File: src/rtl/hier_node_dispatch_pkg.sv
// ---------------------------------------------------------------------------
// hier_node_pkg: shared types and constants for the hierarchy-node dispatcher.
// Rev 1.0
// ---------------------------------------------------------------------------
`default_nettype none

package hier_node_pkg;

  localparam int         NUM_CHILD_DEF = 5;
  localparam int         DATA_W_DEF    = 32;
  localparam logic [2:0] RR_TAG        = 3'd7;

  typedef enum logic [0:0] {
    IDLE = 1'b0,
    HOLD = 1'b1
  } disp_state_t;

  typedef struct packed {
    logic [DATA_W_DEF-1:0] data;
    logic [2:0]            dest;
  } disp_item_t;

endpackage

`default_nettype wire

File: src/rtl/hier_node_dispatch_if.sv
// ---------------------------------------------------------------------------
// hier_node_dispatch_if: upstream stream plus per-child output channels.
// Rev 1.0
// ---------------------------------------------------------------------------
`default_nettype none

interface hier_node_dispatch_if #(
  parameter int DATA_W    = 32,
  parameter int NUM_CHILD = 5
);
  logic                 in_valid;
  logic                 in_ready;
  logic [DATA_W-1:0]    in_data;
  logic [2:0]           in_dest;
  logic [NUM_CHILD-1:0] out_valid;
  logic [NUM_CHILD-1:0] out_ready;
  logic [DATA_W-1:0]    out_data;

  modport slave (
    input  in_valid, in_data, in_dest, out_ready,
    output in_ready, out_valid, out_data
  );

  modport master (
    output in_valid, in_data, in_dest, out_ready,
    input  in_ready, out_valid, out_data
  );
endinterface

`default_nettype wire

File: src/rtl/hier_node_dispatch_skid_buf.sv
// ---------------------------------------------------------------------------
// hier_skid_buf: 2-entry fall-through buffer; an empty buffer presents the
// incoming item directly so the output stage can load it in the same cycle.
// Rev 1.0
// ---------------------------------------------------------------------------
`default_nettype none

module hier_skid_buf
  import hier_node_pkg::*;
#(
  parameter type ITEM_T = disp_item_t
) (
  input  logic  clk,
  input  logic  rst_n,
  input  logic  push_valid,
  output logic  push_ready,
  input  ITEM_T push_item,
  output logic  head_valid,
  output ITEM_T head_item,
  input  logic  pop
);

  ITEM_T      r_mem [2];
  logic [1:0] r_cnt;
  logic       r_wr_ptr;
  logic       r_rd_ptr;
  logic       w_empty;
  logic       w_write;
  logic       w_read;

  assign w_empty    = (r_cnt == 2'd0);
  assign push_ready = (r_cnt != 2'd2);
  assign head_valid = !w_empty || push_valid;
  assign head_item  = w_empty ? push_item : r_mem[r_rd_ptr];

  // An item popped while the buffer is empty bypasses storage entirely.
  assign w_write = push_valid && push_ready && !(w_empty && pop);
  assign w_read  = pop && !w_empty;

  always_ff @(posedge clk) begin
    if (w_write) begin
      r_mem[r_wr_ptr] <= push_item;
    end
  end

  always_ff @(posedge clk) begin
    if (!rst_n) begin
      r_cnt    <= 2'd0;
      r_wr_ptr <= 1'b0;
      r_rd_ptr <= 1'b0;
    end else begin
      if (w_write) r_wr_ptr <= !r_wr_ptr;
      if (w_read)  r_rd_ptr <= !r_rd_ptr;
      case ({w_write, w_read})
        2'b10:   r_cnt <= r_cnt + 2'd1;
        2'b01:   r_cnt <= r_cnt - 2'd1;
        default: r_cnt <= r_cnt;
      endcase
    end
  end

endmodule

`default_nettype wire

File: src/rtl/hier_node_dispatch.sv
// ---------------------------------------------------------------------------
// hier_node_dispatch: five-way tag/round-robin stream dispatcher with sticky
// drop flag; per-child counters built when HIER_DISPATCH_STATS_EN is defined.
// Rev 1.0
// ---------------------------------------------------------------------------
`default_nettype none

module hier_node_dispatch
  import hier_node_pkg::*;
#(
  parameter int DATA_W    = DATA_W_DEF,
  parameter int NUM_CHILD = NUM_CHILD_DEF
) (
  input  logic                   clk,
  input  logic                   rst_n,
  hier_node_dispatch_if.slave    bus,
  output logic                   drop_err,
  input  logic                   clr_err,
  output logic [16*NUM_CHILD-1:0] stat_cnt
);

  localparam logic [2:0] C_LAST_CHILD = 3'(NUM_CHILD - 1);

  typedef struct packed {
    logic [DATA_W-1:0] data;
    logic [2:0]        dest;
  } item_t;

  item_t                w_in_item;
  item_t                w_head;
  logic                 w_head_vld;
  disp_state_t          r_state;
  disp_state_t          w_state_nxt;
  logic [NUM_CHILD-1:0] r_out_valid;
  logic [DATA_W-1:0]    r_out_data;
  logic [2:0]           r_rr_ptr;
  logic [2:0]           w_rr_nxt;
  logic                 r_is_rr;
  logic                 r_drop_err;
  logic                 w_hs;
  logic                 w_legal;
  logic [2:0]           w_tgt;
  logic                 w_pop;
  logic                 w_load;
  logic                 w_drop;
  logic                 w_clear;

  assign w_in_item = {bus.in_data, bus.in_dest};

  hier_skid_buf #(.ITEM_T(item_t)) u_skid (
    .clk        (clk),
    .rst_n      (rst_n),
    .push_valid (bus.in_valid),
    .push_ready (bus.in_ready),
    .push_item  (w_in_item),
    .head_valid (w_head_vld),
    .head_item  (w_head),
    .pop        (w_pop)
  );

  assign w_hs = |(r_out_valid & bus.out_ready);

  // An RR item loaded on the handshake of a previous RR item sees the advanced pointer.
  assign w_rr_nxt = (w_hs && r_is_rr) ? ((r_rr_ptr == C_LAST_CHILD) ? 3'd0 : r_rr_ptr + 3'd1)
                                      : r_rr_ptr;
  assign w_tgt    = (w_head.dest == RR_TAG) ? w_rr_nxt : w_head.dest;
  assign w_legal  = (w_head.dest == RR_TAG) || (w_head.dest <= C_LAST_CHILD);

  always_ff @(posedge clk) begin
    if (!rst_n) r_state <= IDLE;
    else        r_state <= w_state_nxt;
  end

  always_comb begin
    w_state_nxt = r_state;
    case (r_state)
      IDLE:    if (w_head_vld && w_legal) w_state_nxt = HOLD;
      HOLD:    if (w_hs && !(w_head_vld && w_legal)) w_state_nxt = IDLE;
      default: w_state_nxt = IDLE;
    endcase
  end

  always_comb begin
    w_pop   = 1'b0;
    w_load  = 1'b0;
    w_drop  = 1'b0;
    w_clear = 1'b0;
    case (r_state)
      IDLE: begin
        w_pop  = w_head_vld;
        w_load = w_head_vld && w_legal;
        w_drop = w_head_vld && !w_legal;
      end
      HOLD: begin
        w_pop   = w_hs && w_head_vld;
        w_load  = w_hs && w_head_vld && w_legal;
        w_drop  = w_hs && w_head_vld && !w_legal;
        w_clear = w_hs && !(w_head_vld && w_legal);
      end
      default: w_clear = 1'b1;
    endcase
  end

  always_ff @(posedge clk) begin
    if (!rst_n) begin
      r_out_valid <= '0;
      r_out_data  <= '0;
      r_rr_ptr    <= 3'd0;
      r_is_rr     <= 1'b0;
      r_drop_err  <= 1'b0;
    end else begin
      r_rr_ptr <= w_rr_nxt;
      if (w_load) begin
        r_out_valid <= NUM_CHILD'(1) << w_tgt;
        r_out_data  <= w_head.data;
        r_is_rr     <= (w_head.dest == RR_TAG);
      end else if (w_clear) begin
        r_out_valid <= '0;
        r_is_rr     <= 1'b0;
      end
      if (w_drop)       r_drop_err <= 1'b1;
      else if (clr_err) r_drop_err <= 1'b0;
    end
  end

  assign bus.out_valid = r_out_valid;
  assign bus.out_data  = r_out_data;
  assign drop_err      = r_drop_err;

`ifdef HIER_DISPATCH_STATS_EN
  for (genvar i = 0; i < NUM_CHILD; i++) begin : g_stat
    logic [15:0] r_cnt;
    always_ff @(posedge clk) begin
      if (!rst_n) begin
        r_cnt <= 16'd0;
      end else if (r_out_valid[i] && bus.out_ready[i] && (r_cnt != 16'hFFFF)) begin
        r_cnt <= r_cnt + 16'd1;
      end
    end
    assign stat_cnt[16*i +: 16] = r_cnt;
  end
`else
  assign stat_cnt = '0;
`endif

endmodule

`default_nettype wire

File: src/flat_wrapper.sv
// flat-port wrapper written by rule: the top's interface ports become plain ports
module hier_node_dispatch_flat import hier_node_pkg::*;
#(
  parameter int DATA_W    = DATA_W_DEF,
  parameter int NUM_CHILD = NUM_CHILD_DEF
)
  (clk, rst_n, drop_err, clr_err, stat_cnt, bus_in_valid, bus_in_data, bus_in_dest, bus_out_ready, bus_in_ready, bus_out_valid, bus_out_data);
  hier_node_dispatch_if #(.DATA_W(DATA_W), .NUM_CHILD(NUM_CHILD)) bus_i ();
  input  logic clk;
  input  logic rst_n;
  output logic drop_err;
  input  logic clr_err;
  output logic [16*NUM_CHILD-1:0] stat_cnt;
  input wire logic [$bits(bus_i.in_valid)-1:0] bus_in_valid;
  input wire logic [$bits(bus_i.in_data)-1:0] bus_in_data;
  input wire logic [$bits(bus_i.in_dest)-1:0] bus_in_dest;
  input wire logic [$bits(bus_i.out_ready)-1:0] bus_out_ready;
  output wire logic [$bits(bus_i.in_ready)-1:0] bus_in_ready;
  output wire logic [$bits(bus_i.out_valid)-1:0] bus_out_valid;
  output wire logic [$bits(bus_i.out_data)-1:0] bus_out_data;
  assign bus_i.in_valid = bus_in_valid;
  assign bus_i.in_data = bus_in_data;
  assign bus_i.in_dest = bus_in_dest;
  assign bus_i.out_ready = bus_out_ready;
  assign bus_in_ready = bus_i.in_ready;
  assign bus_out_valid = bus_i.out_valid;
  assign bus_out_data = bus_i.out_data;
  hier_node_dispatch #(.DATA_W(DATA_W), .NUM_CHILD(NUM_CHILD)) u_core (.clk(clk), .rst_n(rst_n), .bus(bus_i), .drop_err(drop_err), .clr_err(clr_err), .stat_cnt(stat_cnt));
endmodule
File: config.mk
export PLATFORM = asap7
export DESIGN_NAME = hier_node_dispatch_flat
export DESIGN_NICKNAME = d
export VERILOG_FILES = /design/src/rtl/hier_node_dispatch_pkg.sv /design/src/rtl/hier_node_dispatch_if.sv /design/src/rtl/hier_node_dispatch_skid_buf.sv /design/src/rtl/hier_node_dispatch.sv /design/src/flat_wrapper.sv
export SDC_FILE = /design/constraint.sdc
export NUM_CORES = 1
export LEC_CHECK = 0
export ABC_AREA = 1
export BUFFER_PORTS_ARGS = -buffer_cell BUFx2_ASAP7_75t_R
export CAP_MARGIN = 20
export CORE_MARGIN = 1
export CORE_UTILIZATION = 45
export CORNER = BC
export CTS_BUF_LIST = BUFx16f_ASAP7_75t_R
export CTS_CLUSTER_SIZE = 12
export DETAILED_ROUTE_END_ITERATION = 10
export PLACE_DENSITY_LB_ADDON = 0.2
export SYNTH_ARGS = -nofsm -noshare
export SYNTH_HDL_FRONTEND = slang
export SYNTH_SLANG_ARGS = --single-unit
File: constraint.sdc
# times in ps, capacitances in fF
create_clock -name clk -period 328 [get_ports clk]
set_clock_uncertainty 20 [all_clocks]
set_input_delay 49.2 -clock clk [delete_from_list [all_inputs] [get_ports clk]]
set_output_delay 49.2 -clock clk [all_outputs]
set_load 0.5 [all_outputs]
# --- Word level (Yosys, flattened, before mapping) ---
# Memories as Yosys holds them, arrays and structs flattened. A register that Yosys moved wholly into a read port is not among the register bits.
# Cells that the tools add are included.
totals:
  mem_count: 1
  ram_bits: 70
  inputBits: 44
  ff_bits: 47
classes:
  n_lt_le_gt_ge: 1
  reduce_logical: 24
  shifts: 1
  addsub: 3
  bitwise: 2
  n_eq_ne: 5
  muxes: 22
mem_list:
  columns: ["name", "words", "word_bits", "read_ports", "rd_clocked_by_memory_dff", "wr", "line_no", "rtl"]
  rows:
  - ["u_core.u_skid.r_mem", 2, 35, 1, 1, 1, "hier_node_dispatch_skid_buf.sv:23", "ITEM_T r_mem [2];"]
ops:
  columns: ["operator", "n"]
  rows:
  - ["two-way mux 35 bit", 1]
  - ["logical AND 1 bit", 11]
  - ["two-way mux 1 bit", 11]
  - ["two-way mux 5 bit", 2]
  - ["two-way mux 3 bit", 3]
  - ["case mux 1 bit (2 select lines)", 4]
  - ["== test 3 bit (second input constant)", 2]
  - ["zero test 1 bit", 6]
  - ["nonzero test 2 bit", 3]
  - ["AND 5 bit", 1]
  - ["OR reduction 5 bit", 1]
  - ["<< shifter 1 x 3 -> 5 bit (first input constant)", 1]
  - ["case mux 2 bit (2 select lines)", 1]
  - ["adder 3 x 1 -> 3 bit (second input constant)", 1]
  - ["<= comparator 3 bit (second input constant)", 1]
  - ["adder 2 x 1 -> 2 bit (second input constant)", 1]
  - ["== test 2 x 1 -> 1 bit (second input constant)", 1]
  - ["== test 2 bit (second input constant)", 1]
  - ["zero test 2 bit", 1]
  - ["logical OR 1 bit", 2]
  - ["inequality test 2 bit (second input constant)", 1]
  - ["subtractor 2 x 1 -> 2 bit (second input constant)", 1]
  - ["inverter 1 bit", 1]

# --- Longest topological paths before layout ---
# Gate-level depths: netlist of the first run.
logic_depth:
  ltp_word: 10
  ltp_mapped: 12

# --- Hierarchy ---
# Synthesis of the first run repeated with hierarchy kept, for this count alone.
unflattened:
  cells_unflattened: 877
  area_unflattened_um2: 114.103
by_module_without_submodules:
  columns: ["mod", "instances", "area_per_inst_um2", "cells_each"]
  rows:
  - ["hier_skid_buf", 1, 76.180, 536]
  - ["hier_node_dispatch", 1, 37.923, 341]

# --- Least setup slack after synthesis of the first run ---
# Ideal clock, no wire load.
synth_timing:
  path_kind: "reg2reg"
  start: "reg u_core.u_skid.r_cnt[0]"
  end: "reg u_core.r_out_data[0] (netlist: u_core.bus.out_data[0])"
  synth_period_minus_slack_ps: 257.7
  t_arrival_ps: 227.6
  setup_slack_ps: 70.3
  required_ps: 297.9
  setup_ps: 10.1
  stages_incl_launch_ff: 12
  path_cell_list: "DFFHQNx1 NAND2x2 INVx3 NAND2x2 OAI21x1 INVx2 OAI21x1 OAI21x1 BUFx6f BUFx6f NAND2x1 OA211x2"
synth_via:
  elab_chain_cells: 6
synth_lines:
  columns: ["item", "line_no", "rtl"]
  rows:
  - ["start, declared", "hier_node_dispatch_skid_buf.sv:24", "logic [1:0] r_cnt;"]
  - ["start signal, assigned", "hier_node_dispatch_skid_buf.sv:55", "2'b10: r_cnt <= r_cnt + 2'd1;"]
  - ["start signal, assigned", "hier_node_dispatch_skid_buf.sv:56", "2'b01: r_cnt <= r_cnt - 2'd1;"]
  - ["start signal, assigned", "hier_node_dispatch_skid_buf.sv:57", "default: r_cnt <= r_cnt;"]
  - ["zero test 2 bit (*)", "hier_node_dispatch_skid_buf.sv:31", "assign w_empty = (r_cnt == 2'd0);"]
  - ["two-way mux 35 bit or zero test 1 bit (tied branches)", "hier_node_dispatch_skid_buf.sv:34, hier_node_dispatch_skid_buf.sv:33", null]
  - ["<= comparator 3 bit (tied with other cells)", "hier_node_dispatch.sv:67", "assign w_legal = (w_head.dest == RR_TAG) || (w_head.dest <= C_LAST_CHILD);"]
  - ["logical OR 1 bit or logical AND 1 bit (tied branches)", "hier_node_dispatch.sv:67, hier_node_dispatch.sv:96", null]
  - ["logical AND 1 bit, on equally long branches", "hier_node_dispatch.sv:96, hier_node_dispatch.sv:91", null]
  - ["case mux 1 bit (2 select lines)", "hier_node_dispatch.sv:88", "case (r_state)"]
  - ["end signal, assigned", "hier_node_dispatch.sv:115", "r_out_data <= w_head.data;"]
  - ["end, declared", "hier_node_dispatch.sv:35", "logic [DATA_W-1:0] r_out_data;"]
# Mark *: on every way between the ends. The rest lies on a longest branch, timed or not.
# A chain may end at the register's enable or synchronous reset.

# --- Worst setup path after layout of the first run ---
layout_timing:
  start: "reg u_core.u_skid.r_cnt[0]"
  end: "reg u_core.r_out_data[20] (netlist: u_core.bus.out_data[20])"
# Same word-level chain as after synthesis.

==> impl_metrics.csv, run 1 <==
group,metric,value,unit
synth,mappedNetlistArea,88.30,um2
cts,cts.repair_timing.setup_buffer_count,0,
drt,detailroute.via_count,5864,
die,num_rows,51,
die,fp.coreArea,191.8,um2
critical_path,cp-start-kind,"flop",
global_route,grtUsageTotal,7.917,%
cts,clk_transition_reported_paths,8,ps
power_and_ir_drop,power.switching,0.8293,mW
timing,tns,0,ps
critical_path,worst-endpoint-arrival,302,ps
critical_path,cp-end-kind,"flop",
drt,wl_m3,771,um
cells_and_area,post_route_cells_drive_above_1_share,27.85,%
power_and_ir_drop,p_int,1.897,mW
cts,clock_insertion_delay_at_the_later_pin_of_the_skew_report,46,ps
power_and_ir_drop,vdd.ir_drop.worst,7.382,mV
timing,fmax,3.466,GHz
status,result_of_the_run,"finished, final reports clean",
timing,rsz0062_at_grt,"false",
placed_design,numPortBuffers,82,
global_route,gr-usage-m2,17.30,%
power_and_ir_drop,power.switching_fraction,30.42,%
critical_path,critPathRequiredTime,342,ps
power_and_ir_drop,pwr-share-clk,27.7,%
drt,wl,1644,um
placed_design,detailed_place_hpwl,1149,um
cells_and_area,final_common_cell,"AO21x1_ASAP7_75t_R",
cells_and_area,finish.net_count,900,
die,die_area,256.2,um2
power_and_ir_drop,power.static_leakage,59.74,nW
critical_path,reg2reg_to,"u_core.bus.out_data[20]",
critical_path,timing.rr.start,"u_core.u_skid.r_cnt[0]",
drt,detailedRoute.firstIterationViolations,122,
cts,cts.sinks,118,
timing,layout_min_cycle_time,288.6,ps
min_path,hold-path-cell-count,2,
drt,via_per_inst,6.039,
critical_path,setup.reg_to_reg.worst_slack,39,ps
drt,avgRoutedWirePerCell,1.693,um
placed_design,globalplace.congestion,0.5540,
power_and_ir_drop,p_seq_share,40.1,%
synth,yosysWarningCount,1,
timing,period_share,87.97,%
min_path,hp-class,"in -> reg",
critical_path,criticalPathCategory,"reg -> reg",
die,die_w,16.01,um
synth,postSynthAreaPerCell,0.1176,um2
drt,drt-m2-wl,679,um
cts,h-tree-depth,4,
synth,synth.ff_latch_count,118,
drt,dr_wl_m4,114,um
cts,clock_path_buffers,2,
die,die_h,16.01,um
global_route,layer_with_the_highest_usage,"M2",
die,start_util,46.02,%
die,top_level_ports,163,
cells_and_area,area.growth.synth_to_final,15.01,%
cells_and_area,most-common-layout-cells,"AO21x1_ASAP7_75t_R, DFFHQNx1_ASAP7_75t_R, NOR2x1_ASAP7_75t_R, BUFx2_ASAP7_75t_R",
power_and_ir_drop,combPwrFrac,32.2,%
critical_path,highest_net_fanout_along_the_worst_path,34,
drt,detail_route.drc_violations,0,
global_route,gr-usage-m4,2.661,%
min_path,min_to,"u_core.u_skid.r_mem[0][32]",
synth,number_of_instances_in_the_synthesized_netlist,751,
synth,yosysSeqAreaShare,38.97,%
critical_path,critical_path.startpoint,"u_core.u_skid.r_cnt[0]",
cells_and_area,filler_cell_count,1002,
synth,yosys.cell_types.count,28,
timing,final_hold_violations,0,
drt,drt_pre_antenna_iters,3,
cts,cts_made_buffers,17,
cells_and_area,post-route-util,52.93,%
cells_and_area,antenna_cells,0,
min_path,hp-start,"bus_in_data[29]",
cts,root_buffer,"BUFx16f_ASAP7_75t_R",
timing,report.final.setup_viol,0,
power_and_ir_drop,power,2.726,mW
global_route,vias_in_the_first_global_route,5838,
global_route,grt_remaining_overflow,0,
timing,timing.slew.headroom,69.48,%
flow_run,timing.max_cap.violations,0,
critical_path,timing.reg2reg.worst_path_depth,9,
drt,postRouteAntennaNets,0,
timing,timing.final.max_slew_violations,0,
timing,timing_worst_slew_pin_value,97.66,ps
global_route,grt_pass1_wl,2671,um
global_route,grt_use_m3,15.51,%
global_route,grt_max_degree,57,
power_and_ir_drop,power_density,26840,mW/mm2
cts,cts_tree,"built",
cells in the mapped netlist:
master,n,area (um2)
AO21x1_ASAP7_75t_R,129,11.28
NOR2x2_ASAP7_75t_R,2,0.2916
INVx2_ASAP7_75t_R,2,0.1166
BUFx3_ASAP7_75t_R,5,0.4374
OR2x2_ASAP7_75t_R,1,0.08748
NAND2x1_ASAP7_75t_R,80,6.998
INVx1_ASAP7_75t_R,70,3.062
AND3x1_ASAP7_75t_R,2,0.1750
NAND3x2_ASAP7_75t_R,1,0.2916
DFFHQNx1_ASAP7_75t_R,118,34.41
AND2x2_ASAP7_75t_R,24,2.100
NOR3x1_ASAP7_75t_R,1,0.1604
NAND3x1_ASAP7_75t_R,1,0.1604
BUFx6f_ASAP7_75t_R,2,0.2916
INVx3_ASAP7_75t_R,1,0.07290
OR3x1_ASAP7_75t_R,1,0.08748
NOR2x1_ASAP7_75t_R,116,10.15
AOI21x1_ASAP7_75t_R,16,1.866
OA211x2_ASAP7_75t_R,42,4.899
NOR3x2_ASAP7_75t_R,1,0.2916
NAND2x2_ASAP7_75t_R,2,0.2916
BUFx4f_ASAP7_75t_R,4,0.4666
XOR2x2_ASAP7_75t_R,2,0.3208
BUFx2_ASAP7_75t_R,109,7.946
OA21x2_ASAP7_75t_R,5,0.5103
TIELOx1_ASAP7_75t_R,1,0.04374
INVx4_ASAP7_75t_R,1,0.08748
OAI21x1_ASAP7_75t_R,12,1.400
layer usage:
| layer | vias up | part of all wire, % |
|---|---|---|
| M2 | 3046 | 41 |
| M5 | 0 | 4.8 |
| M4 | 99 | 6.9 |
| M1 | 2450 | - |
| M7 | - | 0 |
| M6 | 0 | 0 |
| M3 | 269 | 47 |
final cells by class:
class                      count  area (um2)  share of cell area [%]
clock buffer                  17       5.453                   5.370
inverter                      74       3.339                   3.288
multi-input combinational    438       41.36                   40.73
timing repair buffer         127       9.579                   9.433
tie                           80       3.499                   3.446
sequential                   118       34.41                   33.88
clock inverter                15      0.9331                  0.9189
tap                          102       2.974                   2.929
worst max-delay path, stage by stage (launching register included):
cell	delay, ps
DFFHQNx1_ASAP7_75t_R	48
NAND2x2_ASAP7_75t_R	18
BUFx3_ASAP7_75t_R	24
OR2x2_ASAP7_75t_R	19
OAI21x1_ASAP7_75t_R	14
OAI21x1_ASAP7_75t_R	23
OAI21x1_ASAP7_75t_R	20
BUFx3_ASAP7_75t_R	38
NAND2x1_ASAP7_75t_R	17
OA211x2_ASAP7_75t_R	21
power groups by stage:
stage	clock, mW	sequential (mW)	combinational [mW]
2_1_floorplan	0	1.09	0.793
3_3_place_gp	0	1.10	0.856
3_5_place_dp	0	1.10	0.867
4_1_cts	0.764	1.09	0.880
5_1_grt	0.782	1.10	0.923
6_report	0.756	1.09	0.878
how the worst max path moves through the flow:
stage          depth (start not counted)                      end  slack [ps]
2_1_floorplan                         11   u_core.bus.out_data[0]          70
4_1_cts                                8  u_core.bus.out_data[16]          43
3_5_place_dp                           9  u_core.bus.out_data[20]          40
6_report                               9  u_core.bus.out_data[20]          39
3_3_place_gp                           8  u_core.bus.out_data[20]          45
5_1_grt                                9  u_core.bus.out_data[20]          28
timing repair:
action	in CTS	in global routing
resized for setup	0	0
hold endpoints to repair	56	0
hold buffers	31	0
metrics by stage:
step	hold WS, ps	worst slack [ps]	instances	instance area (um2)
after detailed placement	29.01	39.77	908	92.90
after floorplan	27.48	70.30	830	91.75
after global placement	29.06	45.00	908	92.90
after CTS	1.194	42.98	971	101.6
final	2.864	39.45	971	101.6
after global routing	1.638	28.35	971	101.6
registers in the layout, indices dropped and copies added, names as in the netlist, 2 cells and up, named ones only:
signal                count
u_core.bus.out_valid      5
u_core.r_rr_ptr           3
u_core.u_skid.r_mem      70
u_core.u_skid.r_cnt       2
u_core.bus.out_data      32
kinds of logic after synthesis:
group | synth area share [%]
compound gates | 22.61
xor+xnor | 0.3633
buf+inv | 14.13
flops | 38.97
other cells | 0.04954
simple gates | 23.88
Power figures use the tool's default switching activity.
==> inputs of run 2 (changes only) <==
Settings changed: CTS_CLUSTER_DIAMETER set to 40, SLEW_MARGIN set to 10.
Clock period 328 ps to 290 ps, I/O delays scaled along.
==> impl_metrics.csv, run 2 (same netlist as run 1, synthesis figures left out) <==
group,metric,value,unit
status,result_of_the_run,"finished, final reports clean",
timing,fmax,3.496,GHz
placed_design,place.detailed.instances,908,
drt,wl,1632,um
cells_and_area,max_flop_register,"u_core.u_skid.r_mem",
global_route,grt_max_degree,56,
die,die_h,16.01,um
cells_and_area,antenna_cells,0,
cells_and_area,final_cell_count_no_fill,975,
placed_design,numPortBuffers,82,
timing,timing.final.max_slew_violations,0,
global_route,grtUsageTotal,7.933,%
cts,clock_path_buffers,2,
drt,postRouteAntennaNets,0,
die,start_util,46.02,%
timing,timing_worst_slew_pin_value,130.4,ps
cts,clk_transition_reported_paths,8,ps
placed_design,globalplace.congestion,0.5356,
cts,cts_tree,"built",
critical_path,criticalPathCategory,"reg -> reg",
drt,avgRoutedWirePerCell,1.674,um
timing,period_share,98.64,%
placed_design,place_ws,13.93,ps
flow_run,timing.max_cap.violations,0,
cells_and_area,post_route_cells_drive_above_1_share,27.95,%
die,die_w,16.01,um
timing,layout_min_cycle_time,286.1,ps
timing,timing.slew.headroom,59.24,%
die,fp.coreArea,191.8,um2
critical_path,cp-start-kind,"flop",
power_and_ir_drop,power.static_leakage,60.42,nW
timing,report.final.setup_viol,0,
critical_path,crit_path_cells,"NAND2x2, BUFx3, OR2x2, OAI21x1, OAI21x1, OAI21x1, BUFx6f, NAND2x1, OA211x2",
power_and_ir_drop,power_density,30450,mW/mm2
cts,h-tree-depth,4,
cts,cts.sinks,118,
cts,cts_made_buffers,17,
drt,via_per_inst,6.104,
timing,tns,0,ps
global_route,grt_remaining_overflow,0,
cells_and_area,final_common_cell,"AO21x1_ASAP7_75t_R",
timing,final_hold_violations,0,
cells_and_area,finish.net_count,904,
timing,final_critical_path_setup_slack,3.935,ps
cells_and_area,largest_reg_flops,70,
cts,cts.repair_timing.setup_buffer_count,0,
timing,hold-worst-slack,5.745,ps
drt,detailedRoute.firstIterationViolations,91,
min_path,hp-class,"in -> reg",
cells_and_area,most-common-layout-cells,"AO21x1_ASAP7_75t_R, DFFHQNx1_ASAP7_75t_R, BUFx2_ASAP7_75t_R, NOR2x1_ASAP7_75t_R",
drt,drt_pre_antenna_iters,4,
critical_path,worst_path_max_delay_cell,"DFFHQNx2_ASAP7_75t_R",
critical_path,path_common_cell,"OAI21x1_ASAP7_75t_R",
die,top_level_ports,163,
critical_path,critPathRequiredTime,304,ps
critical_path,highest_net_fanout_along_the_worst_path,34,
die,num_rows,51,
cells_and_area,area.growth.synth_to_final,15.80,%
cts,clock_insertion_delay_at_the_later_pin_of_the_skew_report,45,ps
power_and_ir_drop,vdd.ir_drop.worst,8.253,mV
cts,root_buffer,"BUFx16f_ASAP7_75t_R",
critical_path,worst-endpoint-arrival,300,ps
critical_path,critical-path-max-stage-delay,49,ps
timing,rsz0062_at_grt,"false",
drt,detail_route.drc_violations,0,
global_route,vias_in_the_first_global_route,5993,
placed_design,detailed_place_hpwl,1143,um
drt,detailroute.via_count,5951,
critical_path,cp-end-kind,"flop",
global_route,grt_pass1_wl,2711,um
die,die_area,256.2,um2
==> run 2: changes by cell type in the layout (fill, tap and decap cells not counted), sizes merged <==
cell  delta
INV      -1
BUF      +5
==> run 2: worst paths after layout <==
path                                            startpoint                          to  slack [ps]  cells past startpoint
worst min register to register  u_core.u_skid.r_mem[0][12]  u_core.u_skid.r_mem[0][12]          29                      2
worst max-delay path                u_core.u_skid.r_cnt[0]     u_core.bus.out_data[18]           4                      9
worst max register to register      u_core.u_skid.r_cnt[0]     u_core.bus.out_data[18]           4                      9
worst min-delay path                       bus_in_data[22]  u_core.u_skid.r_mem[0][25]           6                      3
==> run 2: repair_timing <==
| item | CTS | global route |
|---|---|---|
| hold endpoints to repair | 69 | 0 |
| endpoints found under the setup margin | 0 | 6 |
| hold buffers | 35 | 0 |
| gates resized for setup | 0 | 1 |
==> run 2: area by class of cell <==
class                      instances  area (um2)
clock buffer                      18       5.774
clock inverter                    14      0.8311
fill                            1047       89.59
inverter                          74       3.339
multi-input combinational        438       41.36
sequential                       118       34.42
tap                              102       2.974
tie                               80       3.499
timing repair buffer             131       10.05
==> run 2: per-stage QoR <==
stage          area [um2]  util (%)  power, mW
2_1_floorplan       91.75         -      2.129
3_3_place_gp        93.08     48.52      2.219
3_5_place_dp        93.08     48.52      2.233
4_1_cts             102.2     53.29      3.124
5_1_grt             102.3     53.30      3.209
6_report            102.3     53.30      3.113
==> run 2: critical path, delay by kind of cell, from the launching register on <==
family	cells	cell delay, ps
buf+inv	2	49
simple gates	3	52
compound gates	4	82
flops	1	49
==> run 2: power breakdown <==
group	leakage (nW)	total, mW	switching [mW]	internal, mW
clock	6.34	0.881	0.301	0.580
sequential	18.6	1.24	0.179	1.06
combinational	35.5	0.995	0.454	0.541
total	60.4	3.11	0.934	2.18
==> run 2: routing by layer <==
layer  track usage [%]  up-vias  wire, um
M6                   0        0         0
M5               3.280        0        81
M2               17.12     3100       652
M7                   0        -         0
M1                   -     2458         -
M3               15.57      300       780
M4               2.798       93       117
==> inputs of run 3 (changes only) <==
Settings changed: ABC_AREA 1 to unset.
==> impl_metrics.csv, run 3 <==
group,metric,value,unit
critical_path,cp-end-kind,"flop",
cells_and_area,final_cell_count_no_fill,939,
timing,report.final.setup_viol,0,
power_and_ir_drop,power,2.977,mW
cts,cts_made_buffers,17,
synth,synth_area_leader_cell,"DFFHQNx1_ASAP7_75t_R",
die,die_h,15.74,um
critical_path,critical-path-max-stage-delay,48,ps
synth,synth_top_cells_by_count,"DFFHQNx1_ASAP7_75t_R, BUFx2_ASAP7_75t_R, AO21x1_ASAP7_75t_R, INVx1_ASAP7_75t_R, NOR2x1_ASAP7_75t_R",
cells_and_area,area.growth.synth_to_final,16.71,%
global_route,grtUsageTotal,8.124,%
min_path,hp-start,"bus_in_data[30]",
die,start_util,46.06,%
timing,fmax,3.708,GHz
critical_path,highest_net_fanout_along_the_worst_path,14,
flow_run,timing.max_cap.violations,0,
timing,timing.slew.headroom,74.55,%
min_path,hp-class,"in -> reg",
timing,tns,0,ps
cells_and_area,most-common-layout-cells,"BUFx2_ASAP7_75t_R, DFFHQNx1_ASAP7_75t_R, AO21x1_ASAP7_75t_R, INVx1_ASAP7_75t_R, TIELOx1_ASAP7_75t_R",
timing,timing_worst_slew_pin_value,81.44,ps
global_route,grt_max_degree,47,
cts,clk_transition_reported_paths,9,ps
global_route,grt_pass1_wl,2625,um
synth,proportion_of_synthesized_flip_flops_having_asynchronous_set_or_reset,0,%
timing,final_hold_violations,0,
placed_design,detailed_place_hpwl,1192,um
critical_path,critical_path_buf_inv_count,1,
drt,detailroute.via_count,5984,
cells_and_area,final_common_cell,"BUFx2_ASAP7_75t_R",
critical_path,worst-endpoint-arrival,281,ps
cts,quantity_of_hold_fixing_buffers_added_after_cts,36,
critical_path,crit_path_cells,"NAND2x2, OA211x2, AO21x2, XOR2x2, AO21x2, BUFx3, OR2x2, OA211x2",
cells_and_area,multi_input_area,37.12,um2
cells_and_area,finish.net_count,871,
die,die_w,15.74,um
global_route,grt_remaining_overflow,0,
drt,wl,1640,um
cells_and_area,largest_reg_flops,70,
synth,yosys.cell_types.count,33,
die,die_area,247.7,um2
power_and_ir_drop,vdd.ir_drop.worst,8.687,mV
critical_path,critPathRequiredTime,302,ps
drt,avgRoutedWirePerCell,1.747,um
critical_path,criticalPathCategory,"reg -> reg",
cts,root_buffer,"BUFx16f_ASAP7_75t_R",
timing,period_share,93.00,%
critical_path,timing.rr.start,"u_core.u_skid.r_cnt[1]",
cells_and_area,post-route-util,53.76,%
drt,via_per_inst,6.373,
cts,ctsResizeCount,0,
cells_and_area,antenna_cells,0,
die,top_level_ports,163,
drt,drt_pre_antenna_iters,3,
placed_design,numPortBuffers,82,
cts,clock_path_buffers,2,
timing,rsz0062_at_grt,"false",
synth,synth.top_cells.by_area,"DFFHQNx1_ASAP7_75t_R, AO21x1_ASAP7_75t_R, OA211x2_ASAP7_75t_R, BUFx2_ASAP7_75t_R, NOR2x1_ASAP7_75t_R",
drt,detailedRoute.firstIterationViolations,197,
timing,hold-worst-slack,1.973,ps
placed_design,place_ws,19.17,ps
cells_and_area,filler_cell_count,987,
die,num_rows,50,
power_and_ir_drop,power_density,30030,mW/mm2
cells_and_area,seqCellArea,34.42,um2
synth,yosysSeqAreaShare,40.50,%
cells_and_area,stdcell_area,99.16,um2
critical_path,worst_path_max_delay_cell,"DFFHQNx1_ASAP7_75t_R",
timing,layout_min_cycle_time,269.7,ps
die,fp.coreArea,184.4,um2
synth,synth_top_flop_cell,"DFFHQNx1_ASAP7_75t_R",
cts,cts.sinks,118,
critical_path,cpLargestDelayFamily,"compound AO/OA/AOI/OAI gates",
synth,yosys.cell_count.top_type,"DFFHQNx1_ASAP7_75t_R",
timing,final_critical_path_setup_slack,20.30,ps
synth,yosysWarningCount,1,
drt,detail_route.drc_violations,0,
critical_path,setup.reg_to_reg.worst_slack,20,ps
placed_design,placed_cell_area,89.97,um2
synth,synth_top_area_share,40.50,%
drt,postRouteAntennaNets,0,
synth,postSynthAreaPerCell,0.1192,um2
cts,cts_tree,"built",
cells_and_area,max_flop_register,"u_core.u_skid.r_mem",
cts,clock_insertion_delay_at_the_later_pin_of_the_skew_report,49,ps
status,result_of_the_run,"finished, final reports clean",
synth,synth.ff_latch_count,118,
critical_path,cp-start-kind,"flop",
power_and_ir_drop,power.static_leakage,61.02,nW
synth,mappedNetlistArea,84.96,um2
synth,number_of_instances_in_the_synthesized_netlist,713,
placed_design,globalplace.congestion,0.5720,
cells_and_area,post_route_cells_drive_above_1_share,36.00,%
placed_design,place.detailed.instances,872,
global_route,vias_in_the_first_global_route,5731,
cts,cts.repair_timing.setup_buffer_count,0,
cts,h-tree-depth,4,
timing,timing.final.max_slew_violations,0,
critical_path,critical_path.startpoint,"u_core.u_skid.r_cnt[1]",
run 3: power by group:
group          switching (mW)  leakage, nW  total (mW)  internal [mW]
sequential              0.167         18.5        1.22           1.05
combinational           0.386         36.1       0.882          0.495
clock                   0.297         6.33       0.876          0.579
run 3: worst register-to-register path, stage by stage, from the launching register on:
cell	delay (ps)
DFFHQNx1_ASAP7_75t_R	48
NAND2x2_ASAP7_75t_R	11
OA211x2_ASAP7_75t_R	27
AO21x2_ASAP7_75t_R	25
XOR2x2_ASAP7_75t_R	31
AO21x2_ASAP7_75t_R	32
BUFx3_ASAP7_75t_R	26
OR2x2_ASAP7_75t_R	17
OA211x2_ASAP7_75t_R	19
run 3: routing by layer:
metal / wire length [um] / global-route usage [%]
M3: 714 / 14.82
M2: 677 / 18.69
M4: 159 / 3.114
M7: 0 / 0
M6: 0 / 0
M5: 89 / 3.352
run 3: kinds of logic after synthesis:
family,synth area share [%]
AOI/OAI and AO/OA,24.35
xor gates and xnor gates,0.5663
buffers and inverters,15.75
DFF,40.50
other,0.05148
and+or+nand+nor,18.77
run 3: final cells by class:
class | count | area share (%)
Timing Repair Buffer | 140 | 10.85
Multi-Input combinational cell | 383 | 37.44
Clock inverter | 13 | 0.7940
Clock buffer | 18 | 5.823
Tie cell | 80 | 3.529
Sequential cell | 118 | 34.72
Inverter | 87 | 3.911
Tap cell | 100 | 2.941
run 3: final timing paths:
kind / to / cells past startpoint
worst min-delay path: u_core.u_skid.r_mem[1][33] / 3
worst max register to register: u_core.bus.out_data[17] / 8
worst max-delay path: u_core.bus.out_data[17] / 8
worst min register to register: u_core.bus.out_valid[4] / 2
